===== src/rtl/cdb_arbiter.sv =====
// Common Data Bus arbiter: four one-entry holding registers feeding a registered single-result broadcast.
// Define CDB_ROUND_ROBIN_EN for round-robin arbitration; otherwise fixed priority div > mul > mem > int.
module cdb_arbiter #(
    parameter int TAG_W  = 6,
    parameter int DATA_W = 32
) (
    input  logic              clk,
    input  logic              reset,
    input  logic              int_cdb_req,
    input  logic              mul_cdb_req,
    input  logic              div_cdb_req,
    input  logic              mem_cdb_req,
    input  logic [TAG_W-1:0]  int_cdb_tag,
    input  logic [TAG_W-1:0]  mul_cdb_tag,
    input  logic [TAG_W-1:0]  div_cdb_tag,
    input  logic [TAG_W-1:0]  mem_cdb_tag,
    input  logic [DATA_W-1:0] int_cdb_data,
    input  logic [DATA_W-1:0] mul_cdb_data,
    input  logic [DATA_W-1:0] div_cdb_data,
    input  logic [DATA_W-1:0] mem_cdb_data,
    output logic              int_cdb_ack,
    output logic              mul_cdb_ack,
    output logic              div_cdb_ack,
    output logic              mem_cdb_ack,
    output logic              cdb_valid,
    output logic [TAG_W-1:0]  cdb_tag,
    output logic [DATA_W-1:0] cdb_data,
    output logic              cdb_busy
);

    logic [3:0]        w_req;
    logic [TAG_W-1:0]  w_tag  [4];
    logic [DATA_W-1:0] w_data [4];
    logic [3:0]        w_grant;
    logic [3:0]        w_ack;
    logic [1:0]        w_gnt_idx;
    logic              w_any_grant;

    logic [3:0]        r_hold_valid;
    logic [TAG_W-1:0]  r_hold_tag  [4];
    logic [DATA_W-1:0] r_hold_data [4];
    logic              r_cdb_valid;
    logic [TAG_W-1:0]  r_cdb_tag;
    logic [DATA_W-1:0] r_cdb_data;

    assign w_req     = {mem_cdb_req, div_cdb_req, mul_cdb_req, int_cdb_req};
    assign w_tag[0]  = int_cdb_tag;
    assign w_tag[1]  = mul_cdb_tag;
    assign w_tag[2]  = div_cdb_tag;
    assign w_tag[3]  = mem_cdb_tag;
    assign w_data[0] = int_cdb_data;
    assign w_data[1] = mul_cdb_data;
    assign w_data[2] = div_cdb_data;
    assign w_data[3] = mem_cdb_data;

    assign w_any_grant = |r_hold_valid;

`ifdef CDB_ROUND_ROBIN_EN
    logic [1:0] r_rr_ptr;
    logic [3:0] w_rot;
    logic [1:0] w_ofs;

    // Rotate the valid vector so bit k is the hold at rr_ptr+k.
    always_comb begin
        w_rot = r_hold_valid;
        case (r_rr_ptr)
            2'd0:    w_rot = r_hold_valid;
            2'd1:    w_rot = {r_hold_valid[0],   r_hold_valid[3:1]};
            2'd2:    w_rot = {r_hold_valid[1:0], r_hold_valid[3:2]};
            2'd3:    w_rot = {r_hold_valid[2:0], r_hold_valid[3]};
            default: w_rot = r_hold_valid;
        endcase
    end

    // First valid hold at or after the pointer.
    always_comb begin
        w_ofs = 2'd0;
        casez (w_rot)
            4'b???1: w_ofs = 2'd0;
            4'b??10: w_ofs = 2'd1;
            4'b?100: w_ofs = 2'd2;
            4'b1000: w_ofs = 2'd3;
            default: w_ofs = 2'd0;
        endcase
    end

    assign w_gnt_idx = r_rr_ptr + w_ofs;

    // Pointer moves just past the requester that won this cycle.
    always_ff @(posedge clk) begin
        if (reset) begin
            r_rr_ptr <= 2'd0;
        end else if (w_any_grant) begin
            r_rr_ptr <= w_gnt_idx + 2'd1;
        end else begin
            r_rr_ptr <= r_rr_ptr;
        end
    end
`else
    // Fixed priority: long-latency units (div, mul) drain first, int last.
    always_comb begin
        w_gnt_idx = 2'd0;
        casez ({r_hold_valid[2], r_hold_valid[1], r_hold_valid[3], r_hold_valid[0]})
            4'b1???: w_gnt_idx = 2'd2;
            4'b01??: w_gnt_idx = 2'd1;
            4'b001?: w_gnt_idx = 2'd3;
            4'b0001: w_gnt_idx = 2'd0;
            default: w_gnt_idx = 2'd0;
        endcase
    end
`endif

    assign w_grant = w_any_grant ? (4'b0001 << w_gnt_idx) : 4'b0000;
    // A hold being drained this cycle can take a new result in the same edge.
    assign w_ack   = {4{reset}} | ~r_hold_valid | w_grant;

    // Holding registers: accept wins over drain so grant+accept stays full.
    always_ff @(posedge clk) begin
        if (reset) begin
            r_hold_valid <= 4'b0000;
            for (int i = 0; i < 4; i++) begin
                r_hold_tag[i]  <= {TAG_W{1'b0}};
                r_hold_data[i] <= {DATA_W{1'b0}};
            end
        end else begin
            for (int i = 0; i < 4; i++) begin
                if (w_req[i] && w_ack[i]) begin
                    r_hold_valid[i] <= 1'b1;
                    r_hold_tag[i]   <= w_tag[i];
                    r_hold_data[i]  <= w_data[i];
                end else if (w_grant[i]) begin
                    r_hold_valid[i] <= 1'b0;
                end else begin
                    r_hold_valid[i] <= r_hold_valid[i];
                end
            end
        end
    end

    // Broadcast register; tag/data keep their last values when idle.
    always_ff @(posedge clk) begin
        if (reset) begin
            r_cdb_valid <= 1'b0;
            r_cdb_tag   <= {TAG_W{1'b0}};
            r_cdb_data  <= {DATA_W{1'b0}};
        end else if (w_any_grant) begin
            r_cdb_valid <= 1'b1;
            r_cdb_tag   <= r_hold_tag[w_gnt_idx];
            r_cdb_data  <= r_hold_data[w_gnt_idx];
        end else begin
            r_cdb_valid <= 1'b0;
        end
    end

    assign int_cdb_ack = w_ack[0];
    assign mul_cdb_ack = w_ack[1];
    assign div_cdb_ack = w_ack[2];
    assign mem_cdb_ack = w_ack[3];
    assign cdb_valid   = r_cdb_valid;
    assign cdb_tag     = r_cdb_tag;
    assign cdb_data    = r_cdb_data;
    assign cdb_busy    = |r_hold_valid;

endmodule


===== config.mk =====
export PLATFORM = asap7
export DESIGN_NAME = cdb_arbiter
export DESIGN_NICKNAME = d
export VERILOG_FILES = /design/src/rtl/cdb_arbiter.sv
export SDC_FILE = /design/constraint.sdc
export NUM_CORES = 1
export LEC_CHECK = 0
export ABC_AREA = 0
export ABC_CLOCK_PERIOD_IN_PS = 310
export BUFFER_PORTS_ARGS = -buffer_cell BUFx2_ASAP7_75t_R
export CELL_PAD_IN_SITES_DETAIL_PLACEMENT = 0
export CELL_PAD_IN_SITES_GLOBAL_PLACEMENT = 1
export CORE_MARGIN = 0.75
export CORE_UTILIZATION = 44
export CORNER = TC
export CTS_CLUSTER_DIAMETER = 15
export DETAILED_ROUTE_END_ITERATION = 10
export PLACE_DENSITY = 0.85
export SYNTH_ARGS = -nofsm -noshare
export SYNTH_HDL_FRONTEND = slang
export SYNTH_SLANG_ARGS = --single-unit

===== constraint.sdc =====
# times in ps, capacitances in fF
create_clock -name clk -period 310 [get_ports clk]
set_input_delay 62 -clock clk [delete_from_list [all_inputs] [get_ports clk]]
set_output_delay 62 -clock clk [all_outputs]
set_load 1 [all_outputs]

==> results of run 1 <==
flip-flops by register name, indices dropped and copies added, names as in the netlist:
register      flops
r_hold_valid      4
cdb_data         32
r_hold_data     128
cdb_tag           6
cdb_valid         1
r_hold_tag       24
cells by family after synthesis:
family / after synthesis
flops: 195
buf+inv: 239
compound gates: 313
other cells: 1
simple gates: 87
per-stage QoR:
stage               cells  hold slack, ps  TNS, ps
finish               1274            4.84        0
CTS                  1265            2.92        0
global placement     1107            60.9        0
floorplan             835            58.8        0
global route         1274          0.0866    -13.8
detailed placement   1107            60.4        0
report_power, final:
part	internal [mW]	switching [mW]
logic	0.145	0.126
clock network	0.389	0.305
registers	0.810	0.0343
placed cells by master, fill, tap and decap left out, types with 3 or more instances in the layout:
cell type  Yosys  routed
BUFx3          3      33
AOI221x1      38      38
OR3x1         41      41
AND2x2         3       3
INVx2          0       3
BUFx6f         5       7
AO21x1        40      39
NAND2x1       38      38
OA211x2       40      40
AO22x2        20      20
BUFx24         0       4
INVx5          0       3
BUFx2         69     324
DFFHQNx1     195     193
AO22x1       132     132
INVx1        162     159
OA21x2        39      39
BUFx10         0      17
area by class of cell:
type,count,area [sq um]
fillers,1369,115
flip-flops and latches,195,56.9
multi-input cells,400,48.2
repair buffers,364,27.5
inverters,162,7.13
clock buffers,22,5.32
well taps,120,3.50
clock inverters,10,1.53
tie cells,1,0.0437
metal layers:
metal | up-vias | track usage (%) | routed length (microns) | share of wire [%]
M7 | - | 0 | 0 | 0
M6 | 0 | 0 | 0 | 0
M1 | 3511 | - | - | -
M2 | 4658 | 26.3 | 1160 | 40
M5 | 0 | 2.77 | 84 | 2.9
M4 | 121 | 2.69 | 270 | 9.4
M3 | 532 | 21.3 | 1370 | 47
repair_timing:
item / CTS / global route
hold endpoints to repair: 117 / 7
pin swaps: 1 / 2
hold buffers: 117 / 7
setup buffers: 7 / 2
cloned: 2 / 0
endpoints found under the setup margin: 4 / 4
gates resized for setup: 3 / 3
path summary, 6_finish.rpt:
check	to	cells after the start
setup / recovery	int_cdb_ack	3
hold / removal	r_hold_data[2][4]	2
setup reg to reg	cdb_data[20]	6
hold reg to reg	cdb_data[26]	1
critical path, stage by stage (launching register included):
cell      delay [ps]
DFFHQNx2          72
AND3x1            29
OR3x1             32
BUFx2             24
==> out/qor.yml, run 1 <==
setup_path:
  critPathMaxFanout: 5
  critical_path_class: "reg -> out"
  endpoint_kind: "primary output"
  rr_startpoint: "r_hold_valid[1]"
  critPathArrivalTime_ps: 244
  cp-startpoint: "r_hold_valid[1]"
  cp-start-kind: "register"
  crit_required_ps: 248
  r2r_slack_ps: 38
final_layout:
  area_delta_synth_final_pct: 27.0
  layout-drive-gt1-share_pct: 43.8
  final_net_count: 1299
  diodes: 0
  final_util_pct: 56.7
  final_cell_area_sq_um: 150
power_and_ir_drop:
  peakVddDrop_v: 0.00469
  p_leak_nw: 121
  p_total_mw: 1.81
  pwr_density_cell_nw_per_um2: 12100
cts:
  clockBufferDepth: 2
  htreeDepth: 4
  tritoncts: "done"
  cts_buffers: 17
  clk_pin_slew_worst_paths_ps: 21
  clk_latency_ps: 87
  cts_root_buf: "BUFx4"
  clock_sinks: 195
detailed_routing:
  dr.pass1.iters: 4
  via_count: 8822
  drtAntennaViolNets: 0
  route.detailed.drc: 0
  initialDrtViolationCount: 141
  drt-wirelength-per-cell_microns: 2.27
  viasPerCell: 6.92
  finalWirelength_microns: 2890
die:
  die_w_microns: 17.9
  die_area_sq_um: 320
  ios: 202
  num_rows: 60
  die_y_microns: 17.9
  fp.coreArea_sq_um: 265
  initial_utilization_pct: 44.6
sta:
  final-max-slew-violation-count: 0
  rsz0062_at_grt: "yes"
  setup_viol: 0
  worst_slack_ps: 4.50
  hold_violations: 0
  slew_headroom_pct: 60.3
  tightest_slew_ps: 127
  min_period_over_period_pct: 98.5
  fin_crit_ps: 306
  max_freq_mhz: 3270
  skew_ps: 6.72
synthesis:
  synth_area_per_cell_sq_um: 0.142
  synth_area_leaders: "DFFHQNx1, AO22x1, AOI221x1"
  ys_ff_latch: 195
  syn-num-nets: 993
  yosysSeqAreaShare_pct: 48.1
  synth_cell_types: 20
  async_flop_share_pct: 0
  synth_warnings: 1
  synth_compound_area_share_pct: 34.3
  synth-simple-area-share_pct: 6.44
  syn-instance-count: 835
  synth_most_common_cell: "DFFHQNx1"
  netlist.area_leader.share_pct: 48.1
  ys.flop_type: "DFFHQNx1"
  synth_comb_area_leader: "compound AO/OA/AOI/OAI gates"
  mappedNetlistArea_sq_um: 118
  synth_commonest_cells: "DFFHQNx1, INVx1, AO22x1, BUFx2, OR3x1"
  synth_xor_area_share_pct: 0
  yosysTopAreaCell: "DFFHQNx1"
  synthAdderAreaFrac_pct: 0
job:
  maxCapViolCount: 0
worst_hold_path:
  min_from: "div_cdb_data[4]"
  hp-class: "in -> reg"
grt:
  grt_pass1_wl_microns: 4360
  grt_pass1_vias: 8546
  track_usage_pct: 10.9
  grt_overflow: 0
  grt_max_degree: 57
placement:
  io_buffers: 200
  gp_congestion: 0.542
  pre_cts_ws_ps: 17.4
  dpl.hpwl_microns: 2010
  place_area_sq_um: 133
outcome:
  outcome: "finished, final reports clean"
No activity file was read; power rests on OpenSTA's default activity.
==> inputs of run 2 (changes only) <==
- REMOVE_ABC_BUFFERS: not set -> 1
==> out/qor.yml, run 2 (synthesis gave the netlist of run 1 again) <==
outcome:
  outcome: "finished with violations"
  violations: "setup timing"
final_layout:
  fill_cells: 1331
  layout_common_cells: "BUFx2, DFFHQNx1, INVx1"
  top_register: "r_hold_data"
  final_net_count: 1303
  instances_no_fill: 1278
  largest_reg_flops: 128
  area_delta_synth_final_pct: 26.7
  final_common_cell: "BUFx2"
  layout-drive-gt1-share_pct: 44.1
  diodes: 0
power_and_ir_drop:
  peakVddDrop_v: 0.00512
  p_total_mw: 1.72
  p_leak_nw: 120
  pwr_density_cell_nw_per_um2: 11500
die:
  die_area_sq_um: 320
  num_rows: 60
  die_y_microns: 17.9
  ios: 202
  die_w_microns: 17.9
  fp.coreArea_sq_um: 265
  initial_utilization_pct: 44.6
sta:
  final-max-slew-violation-count: 0
  max_freq_mhz: 3180
  setup_viol: 2
  min_period_over_period_pct: 101
  slew_headroom_pct: 54.4
  fin_crit_ps: 315
  rsz0062_at_grt: "yes"
  worst_slack_ps: -4.55
  hold_violations: 0
  timing.hold.ws_ps: 3.86
  skew_ps: 10.6
  tightest_slew_ps: 146
setup_path:
  crit_buf_inv: 1
  crit_required_ps: 248
  critPathMaxFanout: 5
  cp-start-kind: "register"
  endpoint_kind: "primary output"
  path_cells: "AND3x4 -> OR3x1 -> BUFx3"
  slowest_delay_ps: 73
  critical_path_class: "reg -> out"
  cp_top_family: "flip-flops"
  slowest_stage: "DFFHQNx2"
  critPathArrivalTime_ps: 253
detailed_routing:
  finalWirelength_microns: 2840
  drtAntennaViolNets: 0
  via_count: 8951
  wl_m3_microns: 1330
  wl_m4_microns: 266
  initialDrtViolationCount: 99
  drt-wirelength-per-cell_microns: 2.22
  route.detailed.drc: 0
  viasPerCell: 7.00
  wl_m2_microns: 1130
  dr.pass1.iters: 4
cts:
  tritoncts: "done"
  clk_latency_ps: 90
  htreeDepth: 4
  cts_buffers: 17
  clock_sinks: 195
  clk_pin_slew_worst_paths_ps: 19
  cts_root_buf: "BUFx4"
  clockBufferDepth: 2
worst_hold_path:
  hp-class: "in -> reg"
grt:
  track_usage_pct: 10.7
  grt_max_degree: 77
  grt_overflow: 0
  grt_pass1_vias: 8676
  grt_pass1_wl_microns: 4320
placement:
  dp.cells: 1106
  dpl.hpwl_microns: 1870
  io_buffers: 200
  gp_congestion: 0.529
job:
  maxCapViolCount: 0
## run 2: report_power, final
group          internal (mW)  switching [mW]
Clock                  0.321           0.285
Combinational          0.147           0.126
Sequential             0.811          0.0339
Total                   1.28           0.445
## run 2: layout make-up
cell class	count	area, sq um	area share (%)
clock buffer	25	4.71	3.14
clock inverter	7	1.09	0.730
inverter	162	7.13	4.76
multi-input combinational	400	48.3	32.3
sequential	195	56.9	38.0
tap	120	3.50	2.34
tie	1	0.0437	0.0292
timing repair buffer	368	28.0	18.7
## run 2: metal layers
| layer | vias up | track usage (%) | share of wire, % |
|---|---|---|---|
| M1 | 3519 | - | - |
| M2 | 4716 | 25.5 | 40 |
| M3 | 587 | 21.2 | 47 |
| M4 | 129 | 2.39 | 9.4 |
| M5 | 0 | 3.15 | 3.8 |
| M6 | 0 | 0 | 0 |
| M7 | - | 0 | 0 |
## run 2: timing repair
action	CTS	global route
gates resized for setup	11	1
cloned	1	0
setup endpoints to repair	4	4
pin swaps	4	2
hold buffers	117	13
endpoints found under the hold margin	117	13
setup buffers	6	3
## run 2: stage by stage
stage                     worst slack [ps]  instance area [sq um]  TNS (ps)  util (%)
after detailed placement              40.8                    133         0      50.2
after floorplan                       -183                    112    -13272         -
after global routing                 -12.3                    150     -33.5      56.5
after global placement                44.3                    133         0      50.2
final                                -4.55                    150     -5.61      56.5
after CTS                            -2.79                    149     -5.17      56.0
## run 2: worst paths after layout
check	from	end	slack, ps	cells after the start
setup / recovery	r_hold_valid[2]	int_cdb_ack	-5	3
hold / removal	div_cdb_data[0]	r_hold_data[2][0]	4	2
setup reg to reg	r_hold_valid[1]	cdb_data[2]	23	7
hold reg to reg	cdb_data[6]	cdb_data[6]	61	1
## run 2: worst reg2reg max path: cells and delay by family (launching register included)
| kind | cells | stage delay (ps) |
|---|---|---|
| AO/OA/AOI/OAI | 2 | 45 |
| AND/OR/NAND/NOR | 1 | 52 |
| buffers and inverters | 4 | 104 |
| flip-flops | 1 | 72 |
==> inputs of run 3 (changes only) <==
- GPL_TIMING_DRIVEN: not set -> 0
- SETUP_SLACK_MARGIN: not set -> 10.0
==> out/qor.yml, run 3 (synthesis gave the netlist of run 1 again) <==
outcome:
  outcome: "finished with violations"
  violations: "setup timing"
final_layout:
  largest_reg_flops: 128
  final_common_cell: "BUFx2"
  final_net_count: 1302
  final_util_pct: 57.7
  diodes: 0
  layout_common_cells: "BUFx2, DFFHQNx1, INVx1"
  layout-drive-gt1-share_pct: 44.4
  top_register: "r_hold_data"
  final_cell_area_sq_um: 153
  area_delta_synth_final_pct: 29.3
grt:
  grt_pass1_vias: 8665
  grt_pass1_wl_microns: 4600
  grt_max_degree: 49
  track_usage_pct: 11.6
  grt_overflow: 0
placement:
  dpl.hpwl_microns: 1750
  gp_congestion: 0.534
  place_area_sq_um: 133
  io_buffers: 200
setup_path:
  critical_path_class: "reg -> out"
  crit_required_ps: 248
  slowest_stage: "DFFHQNx2"
  endpoint_kind: "primary output"
  worstReg2RegEnd: "r_hold_data[1][19]"
  path_cells: "BUFx16f -> AND3x4 -> OR3x1 -> BUFx3"
  critPathMaxFanout: 4
  cp_top_family: "flip-flops"
  slowest_delay_ps: 69
  r2r_cells: 6
  rr_startpoint: "r_hold_valid[2]"
  r2r_slack_ps: 7
  critPathArrivalTime_ps: 269
  cp-start-kind: "register"
  crit_buf_inv: 2
cts:
  clk_latency_ps: 86
  htreeDepth: 4
  cts_root_buf: "BUFx4"
  cts_buffers: 17
  clk_pin_slew_worst_paths_ps: 22
  tritoncts: "done"
  clock_sinks: 195
  clockBufferDepth: 2
die:
  initial_utilization_pct: 44.6
  die_w_microns: 17.9
  die_area_sq_um: 320
  fp.coreArea_sq_um: 265
  num_rows: 60
  die_y_microns: 17.9
  ios: 202
worst_hold_path:
  hp-class: "in -> reg"
  hold_path_end: "r_hold_data[2][6]"
  min_from: "div_cdb_data[6]"
  whs_path_depth: 2
sta:
  final-max-slew-violation-count: 0
  max_freq_mhz: 3020
  skew_ps: 6.75
  fin_crit_ps: 331
  worst_slack_ps: -20.8
  tightest_slew_ps: 202
  hold_violations: 0
  slew_headroom_pct: 36.8
  timing.hold.ws_ps: 5.14
  min_period_over_period_pct: 107
  rsz0062_at_grt: "yes"
  tns_ps: -48.7
  setup_viol: 4
detailed_routing:
  viasPerCell: 7.13
  wl_m3_microns: 1480
  drtAntennaViolNets: 0
  via_count: 9111
  wl_m4_microns: 297
  wl_m2_microns: 1280
  drt-wirelength-per-cell_microns: 2.46
  dr.pass1.iters: 4
  finalWirelength_microns: 3140
  route.detailed.drc: 0
  initialDrtViolationCount: 150
job:
  maxCapViolCount: 0
power_and_ir_drop:
  peakVddDrop_v: 0.00479
  p_leak_nw: 126
  pwr_density_cell_nw_per_um2: 11400
==> run 3: cell count changes in the layout (fill, tap and decap cells not counted), sizes merged <==
cell,previous run,this run
INV,167,171
NOR2,2,3
OA211,40,42
OAI21,2,3
AND2,3,5
BUF,393,382
==> run 3: how the worst max path moves through the flow <==
stage / end / startpoint / depth (start not counted)
after floorplan: cdb_data[31] / r_hold_valid[1] / 4
after global routing: int_cdb_ack / r_hold_valid[1] / 4
final: int_cdb_ack / r_hold_valid[2] / 4
after detailed placement: r_hold_data[3][19] / reset / 4
after CTS: int_cdb_ack / r_hold_valid[3] / 4
after global placement: cdb_data[9] / r_hold_valid[1] / 4
==> run 3: timing repair <==
action                                  in CTS  in global routing
endpoints found under the setup margin     197                133
endpoints found under the hold margin      116                  1
hold buffers                               116                  1
gates cloned                                 8                  2
pin swaps                                   11                  4
setup buffers                               21                  9
gates resized for setup                     33                  9
==> run 3: report_power, final <==
part	internal, mW	switching, mW
Sequential	0.810	0.0335
Clock	0.298	0.310
Combinational	0.161	0.135
==> run 3: layout make-up <==
cell class | instances | area (sq um)
clock buffer | 21 | 4.11
clock inverter | 11 | 1.72
fill | 1389 | 112
inverter | 162 | 7.39
multi-input combinational | 406 | 49.4
sequential | 195 | 56.9
tap | 120 | 3.50
tie | 1 | 0.0437
timing repair buffer | 361 | 29.8
==> run 3: per-layer routing <==
layer	share of wire, %	track usage (%)	up-vias
M1	-	-	3528
M2	41	28.3	4896
M3	47	23.0	563
M4	9.4	2.80	124
M5	2.7	2.49	0
M6	0	0	0
M7	0	0	-
==> run 3: per-stage QoR <==
| stage | std cells | power [mW] | setup slack [ps] |
|---|---|---|---|
| CTS | 1265 | 1.75 | -22.5 |
| finish | 1277 | 1.75 | -20.8 |
| detailed placement | 1088 | 1.12 | -309 |
| global placement | 1078 | 1.11 | -389 |
| global route | 1277 | 1.79 | -29.3 |
| floorplan | 758 | 1.02 | -183 |
